--- src/rtl/message_framer_if.sv ---
// Upstream payload handshake and line-side byte stream of the message framer.
interface message_framer_if;
    logic [7:0] din;
    logic       din_vld;
    logic       din_sop;
    logic       din_eop;
    logic       din_type;
    logic       din_rdy;
    logic [7:0] dout;
    logic       dout_sop;
    logic       dout_eop;
    logic       dout_vld;
    logic       err;

    // Payload source and line sink.
    modport master (
        output din, din_vld, din_sop, din_eop, din_type,
        input  din_rdy, dout, dout_sop, dout_eop, dout_vld, err
    );

    // The framer itself.
    modport slave (
        input  din, din_vld, din_sop, din_eop, din_type,
        output din_rdy, dout, dout_sop, dout_eop, dout_vld, err
    );
endinterface

--- src/rtl/message_framer.sv ---
// Store-and-forward line framer: buffers one payload message, then emits
// preamble, SFD, type, optional length, payload and a 32-bit additive FCS
// as a gap-free byte stream, followed by an inter-frame gap.
module message_framer #(
    parameter int unsigned BUF_DEPTH = 256,
    parameter int unsigned CTRL_LEN  = 64,
    parameter int unsigned IFG       = 12
) (
    input  logic            clk,
    input  logic            rst,
    message_framer_if.slave bus
);

    localparam int unsigned AW        = (BUF_DEPTH > 1) ? $clog2(BUF_DEPTH) : 1;
    localparam logic [15:0] BufLimit  = 16'(BUF_DEPTH);
    localparam logic [15:0] CtrlLimit = 16'(CTRL_LEN);
    localparam logic [15:0] IfgLimit  = 16'(IFG);

    typedef enum logic [3:0] {
        StCollect, StPre, StSfd, StType, StLenH, StLenL, StPayload, StFcs, StGap
    } state_e;

    state_e state_q, state_d;

    logic        open_q, open_d;    // a message has started (sop seen, no eop yet)
    logic        ctype_q, ctype_d;  // 1 = control frame
    logic        ovf_q, ovf_d;      // overflow already reported for this message
    logic [15:0] cnt_q, cnt_d;      // stored payload bytes
    logic [15:0] step_q, step_d;    // payload index / FCS byte number / gap cycle
    logic [31:0] fcs_q, fcs_d;
    logic        err_q, err_d;

    logic [7:0]    mem [BUF_DEPTH];
    logic          wr_en;
    logic [AW-1:0] wr_addr;
    logic [7:0]    wr_data;
    logic [AW-1:0] rd_addr;
    logic [7:0]    pf_q;            // prefetched buffer byte at payload index step_q

    logic [7:0] dout_q, dout_d;
    logic       sop_q, sop_d;
    logic       eop_q, eop_d;
    logic       vld_q, vld_d;
    logic       rdy_q, rdy_d;

    logic        accept;
    logic [15:0] tx_len;
    logic [15:0] limit;
    logic [7:0]  pay_byte;

    assign accept   = bus.din_vld && (state_q == StCollect);
    assign tx_len   = ctype_q ? CtrlLimit : cnt_q;
    assign limit    = ctype_q ? CtrlLimit : BufLimit;
    // Control frames pad positions beyond the received count with zeros.
    assign pay_byte = (step_q < cnt_q) ? pf_q : 8'h00;

    // State register.
    always_ff @(posedge clk) begin
        if (rst) begin
            state_q <= StCollect;
        end else begin
            state_q <= state_d;
        end
    end

    // Next state, collection bookkeeping and FCS accumulation.
    always_comb begin
        state_d = state_q;
        open_d  = open_q;
        ctype_d = ctype_q;
        ovf_d   = ovf_q;
        cnt_d   = cnt_q;
        step_d  = step_q;
        fcs_d   = fcs_q;
        err_d   = 1'b0;
        wr_en   = 1'b0;
        wr_addr = cnt_q[AW-1:0];
        wr_data = bus.din;

        unique case (state_q)
            StCollect: begin
                if (accept) begin
                    if (bus.din_sop) begin
                        // A second sop discards the partial message.
                        err_d   = open_q;
                        open_d  = 1'b1;
                        ctype_d = bus.din_type;
                        ovf_d   = 1'b0;
                        cnt_d   = 16'd1;
                        wr_en   = 1'b1;
                        wr_addr = '0;
                    end else if (open_q) begin
                        if (cnt_q < limit) begin
                            wr_en = 1'b1;
                            cnt_d = cnt_q + 16'd1;
                        end else if (!ovf_q) begin
                            err_d = 1'b1;
                            ovf_d = 1'b1;
                        end
                    end
                    if (bus.din_eop && (bus.din_sop || open_q)) begin
                        open_d  = 1'b0;
                        state_d = StPre;
                        step_d  = '0;
                        fcs_d   = '0;
                    end
                end
            end
            StPre:  state_d = StSfd;
            StSfd:  state_d = StType;
            StType: state_d = ctype_q ? StPayload : StLenH;
            StLenH: state_d = StLenL;
            StLenL: state_d = StPayload;
            StPayload: begin
                if (step_q >= tx_len) begin
                    state_d = StFcs;
                    step_d  = 16'd1;
                end
            end
            StFcs: begin
                if (step_q == 16'd4) begin
                    state_d = (IFG == 0) ? StCollect : StGap;
                    step_d  = 16'd1;
                end else begin
                    step_d = step_q + 16'd1;
                end
            end
            StGap: begin
                if (step_q >= IfgLimit) begin
                    state_d = StCollect;
                    step_d  = '0;
                end else begin
                    step_d = step_q + 16'd1;
                end
            end
            default: state_d = StCollect;
        endcase

        // Every cycle that puts a payload byte on the line advances the index.
        if (state_d == StPayload) begin
            step_d = step_q + 16'd1;
            fcs_d  = fcs_q + {24'h0, pay_byte};
        end

        rd_addr = (state_d == StPayload) ? step_d[AW-1:0] : '0;
    end

    // Line outputs for the state being entered, so they can be registered.
    always_comb begin
        dout_d = 8'h00;
        sop_d  = 1'b0;
        eop_d  = 1'b0;
        vld_d  = 1'b1;
        rdy_d  = (state_d == StCollect);
        unique case (state_d)
            StPre: begin
                dout_d = 8'h55;
                sop_d  = 1'b1;
            end
            StSfd:     dout_d = 8'hD5;
            StType:    dout_d = ctype_q ? 8'h00 : 8'hD5;
            StLenH:    dout_d = cnt_q[15:8];
            StLenL:    dout_d = cnt_q[7:0];
            StPayload: dout_d = pay_byte;
            StFcs: begin
                case (step_d[2:0])
                    3'd1:    dout_d = fcs_q[31:24];
                    3'd2:    dout_d = fcs_q[23:16];
                    3'd3:    dout_d = fcs_q[15:8];
                    default: dout_d = fcs_q[7:0];
                endcase
                eop_d = (step_d == 16'd4);
            end
            default: vld_d = 1'b0;
        endcase
    end

    // Control registers and registered outputs.
    always_ff @(posedge clk) begin
        if (rst) begin
            open_q  <= 1'b0;
            ctype_q <= 1'b0;
            ovf_q   <= 1'b0;
            cnt_q   <= '0;
            step_q  <= '0;
            fcs_q   <= '0;
            err_q   <= 1'b0;
            dout_q  <= 8'h00;
            sop_q   <= 1'b0;
            eop_q   <= 1'b0;
            vld_q   <= 1'b0;
            rdy_q   <= 1'b1;
        end else begin
            open_q  <= open_d;
            ctype_q <= ctype_d;
            ovf_q   <= ovf_d;
            cnt_q   <= cnt_d;
            step_q  <= step_d;
            fcs_q   <= fcs_d;
            err_q   <= err_d;
            dout_q  <= dout_d;
            sop_q   <= sop_d;
            eop_q   <= eop_d;
            vld_q   <= vld_d;
            rdy_q   <= rdy_d;
        end
    end

    // Payload buffer with one-ahead read so payload bytes stream without bubbles.
    always_ff @(posedge clk) begin
        if (wr_en) begin
            mem[wr_addr] <= wr_data;
        end
        pf_q <= mem[rd_addr];
    end

    assign bus.din_rdy  = rdy_q;
    assign bus.dout     = dout_q;
    assign bus.dout_sop = sop_q;
    assign bus.dout_eop = eop_q;
    assign bus.dout_vld = vld_q;
    assign bus.err      = err_q;

endmodule

--- src/flat_wrapper.sv ---
// flat-port wrapper written by rule: the top's interface ports become plain ports
module message_framer_flat 
#(
    parameter int unsigned BUF_DEPTH = 256,
    parameter int unsigned CTRL_LEN  = 64,
    parameter int unsigned IFG       = 12
)
  (clk, rst, bus_din, bus_din_vld, bus_din_sop, bus_din_eop, bus_din_type, bus_din_rdy, bus_dout, bus_dout_sop, bus_dout_eop, bus_dout_vld, bus_err);
  message_framer_if bus_i ();
  input  logic clk;
  input  logic rst;
  input wire logic [$bits(bus_i.din)-1:0] bus_din;
  input wire logic [$bits(bus_i.din_vld)-1:0] bus_din_vld;
  input wire logic [$bits(bus_i.din_sop)-1:0] bus_din_sop;
  input wire logic [$bits(bus_i.din_eop)-1:0] bus_din_eop;
  input wire logic [$bits(bus_i.din_type)-1:0] bus_din_type;
  output wire logic [$bits(bus_i.din_rdy)-1:0] bus_din_rdy;
  output wire logic [$bits(bus_i.dout)-1:0] bus_dout;
  output wire logic [$bits(bus_i.dout_sop)-1:0] bus_dout_sop;
  output wire logic [$bits(bus_i.dout_eop)-1:0] bus_dout_eop;
  output wire logic [$bits(bus_i.dout_vld)-1:0] bus_dout_vld;
  output wire logic [$bits(bus_i.err)-1:0] bus_err;
  assign bus_i.din = bus_din;
  assign bus_i.din_vld = bus_din_vld;
  assign bus_i.din_sop = bus_din_sop;
  assign bus_i.din_eop = bus_din_eop;
  assign bus_i.din_type = bus_din_type;
  assign bus_din_rdy = bus_i.din_rdy;
  assign bus_dout = bus_i.dout;
  assign bus_dout_sop = bus_i.dout_sop;
  assign bus_dout_eop = bus_i.dout_eop;
  assign bus_dout_vld = bus_i.dout_vld;
  assign bus_err = bus_i.err;
  message_framer #(.BUF_DEPTH(BUF_DEPTH), .CTRL_LEN(CTRL_LEN), .IFG(IFG)) u_core (.clk(clk), .rst(rst), .bus(bus_i));
endmodule
--- config.mk ---
export PLATFORM = asap7
export DESIGN_NAME = message_framer_flat
export DESIGN_NICKNAME = d
export VERILOG_FILES = /design/src/rtl/message_framer_if.sv /design/src/rtl/message_framer.sv /design/src/flat_wrapper.sv
export SDC_FILE = /design/constraint.sdc
export NUM_CORES = 2
export LEC_CHECK = 0
export BUFFER_PORTS_ARGS = -buffer_cell BUFx2_ASAP7_75t_R
export CAP_MARGIN = 0
export CORE_ASPECT_RATIO = 1.25
export CORE_MARGIN = 1.5
export CORE_UTILIZATION = 55
export CORNER = TC
export DETAILED_ROUTE_END_ITERATION = 6
export PLACE_DENSITY = 0.73
export SYNTH_ARGS = -nofsm -noshare
export SYNTH_HDL_FRONTEND = slang
export SYNTH_SLANG_ARGS = --single-unit
--- constraint.sdc ---
# times in ps, capacitances in fF
create_clock -name clk -period 790 [get_ports clk]
set_input_delay 79 -clock clk [delete_from_list [all_inputs] [get_ports clk]]
set_output_delay 79 -clock clk [all_outputs]
set_load 5 [all_outputs]
# Word-level counts from Yosys, hierarchy flattened

Memories as Yosys holds them, arrays and structs flattened. A register that Yosys moved wholly into a read port is not among the register bits.
Index checks and enable logic that the tools add are counted.

Flip-flop bits (word level): 84
Logic and storage cells: 113
Bits in latches: 0
RAM bits: 2048
Bits in read-only memories: 0
Memories kept: 1

Bitwise logic cells: 3
Div/mod/pow operators: 0
Equality and inequality tests: 21
Order comparisons: 4
Add/subtract/negate cells: 3
Mux-type cells: 49
Shift operators: 0
Multipliers: 0
Reductions and logical operators: 19

Memory list:

| memory     | words | bits a word | rd ports | clocked after memory_dff | wr ports | line                 | text |
|---|---|---|---|---|---|---|---|
| u_core.mem | 256   | 8           | 1        | 1                        | 1        | message_framer.sv:33 | `logic [7:0] mem [BUF_DEPTH];` |

Operator list:

| operator                                                                | count |
|---|---|
| 16-bit two-way mux                                                      | 10 |
| 32-bit two-way mux                                                      | 4 |
| 16-bit one-hot mux with 4 select lines                                  | 1 |
| 8-bit one-hot mux with 7 select lines                                   | 1 |
| 8-bit two-way mux                                                       | 6 |
| 4-bit one-hot mux with 9 select lines                                   | 1 |
| 16-bit by 1-bit adder with 16-bit output (second input constant)        | 2 |
| 32-bit by 8-bit adder with 32-bit output                                | 1 |
| 16-bit by 3-bit == test with 1-bit output (second input constant)       | 2 |
| 4-bit by 3-bit == test with 1-bit output (second input constant)        | 8 |
| 16-bit < comparator                                                     | 2 |
| 8-bit one-hot mux with 3 select lines                                   | 1 |
| 4-bit two-way mux                                                       | 5 |
| 1-bit two-way mux                                                       | 18 |
| 4-bit by 2-bit == test with 1-bit output (second input constant)        | 4 |
| 16-bit >= comparator                                                    | 1 |
| 16-bit by 4-bit >= comparator with 1-bit output (second input constant) | 1 |
| 2-bit nonzero test                                                      | 6 |
| 9-bit two-way mux                                                       | 1 |
| 3-bit AND reduction                                                     | 3 |
| 4-bit by 1-bit == test with 1-bit output (second input constant)        | 2 |
| 4-bit logical NOT                                                       | 2 |
| 4-bit AND reduction                                                     | 2 |
| 7-bit OR reduction                                                      | 1 |
| 10 further kinds                                                        | 14 |

# Logic depth before layout (Yosys ltp)

Word-level depth: 10
Mapped depth: 20
Mapped depth without buffers: 14

# Least setup slack after synthesis

Ideal clock, no wire load.

Path kind: flip-flop to flip-flop
From: register u_core.cnt_q[5]
To: register u_core.pf_q[6] (read register of u_core.mem)
Setup time: 20.3 ps
Clock period less this slack: 572.9 ps
Arrival time: 552.5 ps
Path buffers: 6
Setup slack: 217.1 ps
Data required time: 769.7 ps
Stages on the path, launching flop included: 19
Cell sequence: DFFHQNx1 INVx1 AO21x1 AO221x1 AO32x1 AO21x1 OR3x1 BUFx2 AND3x1 BUFx3 BUFx4f BUFx3 BUFx2 BUFx3 OA211x2 OR3x1 AO32x1 OAI21x1 OA222x2

Word-level cells in the longest chain between the ends: 7

RTL lines:

| element                                  | line                                         | text |
|---|---|---|
| start, declared                          | message_framer.sv:28                         | `logic [15:0] cnt_q, cnt_d;` |
| start signal, assigned                   | message_framer.sv:197                        | `cnt_q <= cnt_d;` |
| 16-bit two-way mux *                     | message_framer.sv:52                         | `assign tx_len = ctype_q ? CtrlLimit : cnt_q;` |
| 16-bit >= comparator *                   | message_framer.sv:115                        | `if (step_q >= tx_len) begin` |
| 4-bit two-way mux                        | message_framer.sv:115                        |  |
| 4-bit one-hot mux with 9 select lines    | message_framer.sv:80                         | `unique case (state_q)` |
| 4-bit by 3-bit == test with 1-bit output | message_framer.sv:140, message_framer.sv:145 |  |
| 16-bit two-way mux                       | message_framer.sv:140                        | `if (state_d == StPayload) begin` |
| 8-bit two-way mux *                      | message_framer.sv:145                        | `rd_addr = (state_d == StPayload) ? step_d[AW-1:0] : '0;` |
| end, declared                            | message_framer.sv:38                         | `logic [7:0] pf_q;` |

Mark *: on every way between the ends. The rest lies on a longest branch, timed or not.
A chain may end at the register's enable or synchronous reset.

# Worst setup path in the final report

From: register u_core.step_q[13]
To: register u_core.pf_q[4] (read register of u_core.mem)

Word-level cells in the longest chain between the ends: 6

RTL lines:

| element                                                                 | line                                                                | text |
|---|---|---|
| start, declared                                                         | message_framer.sv:29                                                | `logic [15:0] step_q, step_d;` |
| start signal, assigned                                                  | message_framer.sv:198                                               | `step_q <= step_d;` |
| 16-bit by 4-bit >= comparator with 1-bit output (tied with other cells) | message_framer.sv:129                                               | `if (step_q >= IfgLimit) begin` |
| 4-bit two-way mux, on equally long branches                             | message_framer.sv:129, message_framer.sv:115, message_framer.sv:121 |  |
| 4-bit one-hot mux with 9 select lines                                   | message_framer.sv:80                                                |  |
| 4-bit by 3-bit == test with 1-bit output                                | message_framer.sv:140, message_framer.sv:145                        |  |
| 16-bit two-way mux                                                      | message_framer.sv:140                                               |  |
| 8-bit two-way mux *                                                     | message_framer.sv:145                                               |  |

Marked as above.

==> flow_summary.ini <==
[status]
status = finished with violations
violations = max-slew violations

[global_route]
grt_first_pass_wirelength_um = 60000
grt_use_m2 = 0.364
grt_util_m3 = 0.340
grt_pass1_vias = 90024
gr-max-usage-layer = M2
grt.overflow.total = 0
globalRouteTotalUtil = 0.165
grt_max_degree = 148
m4_usage = 0.0577

[worst_setup_path]
cp-end-kind = register
cp_top_family = compound AO/OA/AOI/OAI gates
max_stage_delay_ps = 90
r2r_cells = 15
crit_cells = 15
reg2reg_to = u_core.pf_q[4]$_DFF_P_
critPathLaunchType = register
timing.rr.start = u_core.step_q[13]$_SDFF_PP0_
crit_buf_inv = 2
crit_fanout = 82
startpoint = u_core.step_q[13]$_SDFF_PP0_
required_ps = 891
arrival_ps = 885
endpoint = u_core.pf_q[4]$_DFF_P_
path_cells = INVx4, OA211x2, OA211x2, OA22x2, NAND3x1, OR3x1, BUFx6f, AND4x1, AOI211x1, OR3x1, OA211x2, OR4x1, OA211x2, OA22x2, OA222x2
crit_type = reg -> reg
slowest_stage = DFFHQNx1
rrSetupSlack_ps = 6
critPathMostFrequentCell = OA211x2

[cts]
hold_buffers = 10
clkTransAtPathRegs_ps = 18
cts_setup_buffers = 0
clock-root-buffer = BUFx16f
worstSkewPairLatency_ps = 121
clockBufferDepth = 3
clock-sinks = 2140
cts_resized = 0
cts-buffers-inserted = 105
cts_tree = done
htreeDepth = 3

[placement]
port_buffers = 26
dp_hpwl_um = 26500
dp.cells = 10880
gp_congestion = 0.640
post-place-ws_ps = 63.9
place_area_sq_um = 1430

[worst_hold_path]
holdCritPathClass = in -> reg

[timing]
fin_crit_sh = 0.993
setup_viol = 0
finalMaxSlewViolations = 155
final_hold_viol_count = 0
fin_ws_ps = 5.51
skew_ps = 17.3
rsz0062_at_grt = false
post-route-min-period_ps = 784
fmax_mhz = 1270
worst_pin_slew_ps = 380
setup_tns_ps = 0
slew_headroom = -0.187

[route]
first_pass_iters = 5
drt-wirelength-per-cell_um = 3.89
totalWireLength_um = 43100
route.m3.wl_um = 20700
drcViolationCount = 0
drt_iter0_drc = 2913
num_vias = 106909
dr_wl_m4_um = 7050
wl_m2_um = 13500
viasPerCell = 9.64
antenna_left = 0

[power_and_ir_drop]
p_leak_nw = 1570
powerDensity_nw_per_um2 = 4200
ir_worst_vdd_mv = 3.23

[floorplan]
rows = 213
dieArea_sq_um = 2990
initial_core_util = 0.553
io_pins = 27
dieHeight_um = 60.7
core-area_sq_um = 2650
dieWidth_um = 49.2

[synth]
synth-async-reset-ratio = 0
yosysSeqAreaShare = 0.426
synth_ff_type = DFFHQNx1
ys_types = 49
synth.avg_cell_area_sq_um = 0.130
yosysWarnings = 1
synth.net_count = 11253
netlist_instances = 11239
synth_area_sq_um = 1470
ys_ff_latch = 2140

[finish]
fin_cells = 11087
fin_area_sq_um = 1490
nNetsFinal = 10480
insertedDiodeCount = 0
drive_gt1_frac = 0.237
areaGrowthSynthToFinish_pct = 1.48
mostFrequentLayoutCell = DFFHQNx1
most-common-layout-cells = DFFHQNx1, AO21x1, NOR2x1, NAND2x1, OA21x2

[flow_run]
drv_cap = 0
==> registers in the layout, summed over array words and instances, names as in the netlist <==
signal,cells
u_core.cnt_q,16
u_core.state_q,4
u_core.ovf_q,1
u_core.mem,2048
u_core.bus.dout_eop,1
u_core.bus.dout_vld,1
u_core.ctype_q,1
u_core.bus.err,1
u_core.pf_q,8
u_core.bus.dout,8
u_core.open_q,1
u_core.bus.dout_sop,1
u_core.fcs_q,32
u_core.step_q,16
u_core.bus.din_rdy,1
==> worst min path at each step <==
stage | start | endpoint | slack (ps) | cells after the start
after floorplan | u_core.mem[219][7]$_DFFE_PP_ | u_core.mem[219][7]$_DFFE_PP_ | 63 | 2
after CTS | bus_din[0] | u_core.mem[244][0]$_DFFE_PP_ | 0.3 | 2
final | bus_din[5] | u_core.mem[233][5]$_DFFE_PP_ | 15 | 3
after global placement | u_core.mem[203][2]$_DFFE_PP_ | u_core.mem[203][2]$_DFFE_PP_ | 64 | 2
after detailed placement | u_core.mem[203][6]$_DFFE_PP_ | u_core.mem[203][6]$_DFFE_PP_ | 64 | 2
after global routing | bus_din[5] | u_core.mem[233][5]$_DFFE_PP_ | 4 | 3
==> worst register-to-register path, stage by stage (launching register included) <==
cell      delay (ps)
DFFHQNx1          90
INVx4             26
OA211x2           37
OA211x2           36
OA22x2            31
NAND3x1           23
OR3x1             58
BUFx6f            46
AND4x1           181
AOI211x1          14
OR3x1             34
OA211x2           35
OR4x1             47
OA211x2           53
OA22x2            30
OA222x2           29
==> area by class of cell <==
type | count | area, sq um
fill | 12739 | 1160
multi-input combinational | 7842 | 754
sequential | 2140 | 624
clock buffer | 161 | 57.4
timing repair buffer | 222 | 25.9
tap | 533 | 15.5
inverter | 155 | 6.91
clock inverter | 34 | 4.07
==> cells in the mapped netlist, types with 24 or more instances <==
master,instances,area share
AOI21x1,71,0.0056
OA33x2,24,0.0024
NAND2x1,926,0.055
AO221x1,228,0.023
AO32x1,74,0.0059
OAI21x1,49,0.0039
OR3x1,191,0.011
INVx1,151,0.0045
NOR2x1,1543,0.092
OA211x2,280,0.022
OR4x1,82,0.0057
AOI211x1,31,0.0037
AND2x2,695,0.041
BUFx3,31,0.0018
BUFx2,1064,0.053
AO22x1,25,0.0022
AND3x1,236,0.014
OA22x2,128,0.013
AO21x1,2099,0.13
DFFHQNx1,2140,0.43
AND4x1,126,0.0088
OA21x2,798,0.056
OR2x2,59,0.0035
==> routing by layer <==
metal,vias up,part of all wire
M1,37151,-
M2,58864,0.31
M3,9798,0.48
M4,1039,0.16
M5,41,0.041
M6,16,0.0015
M7,-,0.0013
==> through the flow <==
step / hold slack (ps) / util / power, W
2_1_floorplan: 62.7 / - / 0.00350
3_3_place_gp: 64.2 / 0.537 / 0.00354
3_5_place_dp: 64.2 / 0.537 / 0.00354
4_1_cts: 0.287 / 0.561 / 0.00624
5_1_grt: 4.46 / 0.561 / 0.00632
6_report: 14.5 / 0.561 / 0.00625
==> cells by family after synthesis <==
logic type	count (synthesis)	synth area share
AO/OA/AOI/OAI	3917	0.275
flip-flops	2140	0.426
AND/OR/NAND/NOR	3894	0.236
buffers and inverters	1257	0.0601
adder cells (fa/ha/maj)	9	0.000805
XOR/XNOR	22	0.00242
==> power by group <==
group | internal, W | switching, W | leakage [nW] | total [W]
Sequential | 0.00322 | 0.0000163 | 454 | 0.00324
Clock | 0.00165 | 0.00117 | 96.5 | 0.00281
Combinational | 0.0000636 | 0.000131 | 1020 | 0.000196
Total | 0.00493 | 0.00132 | 1570 | 0.00625
Note: power is estimated with default switching activity, not from simulation.
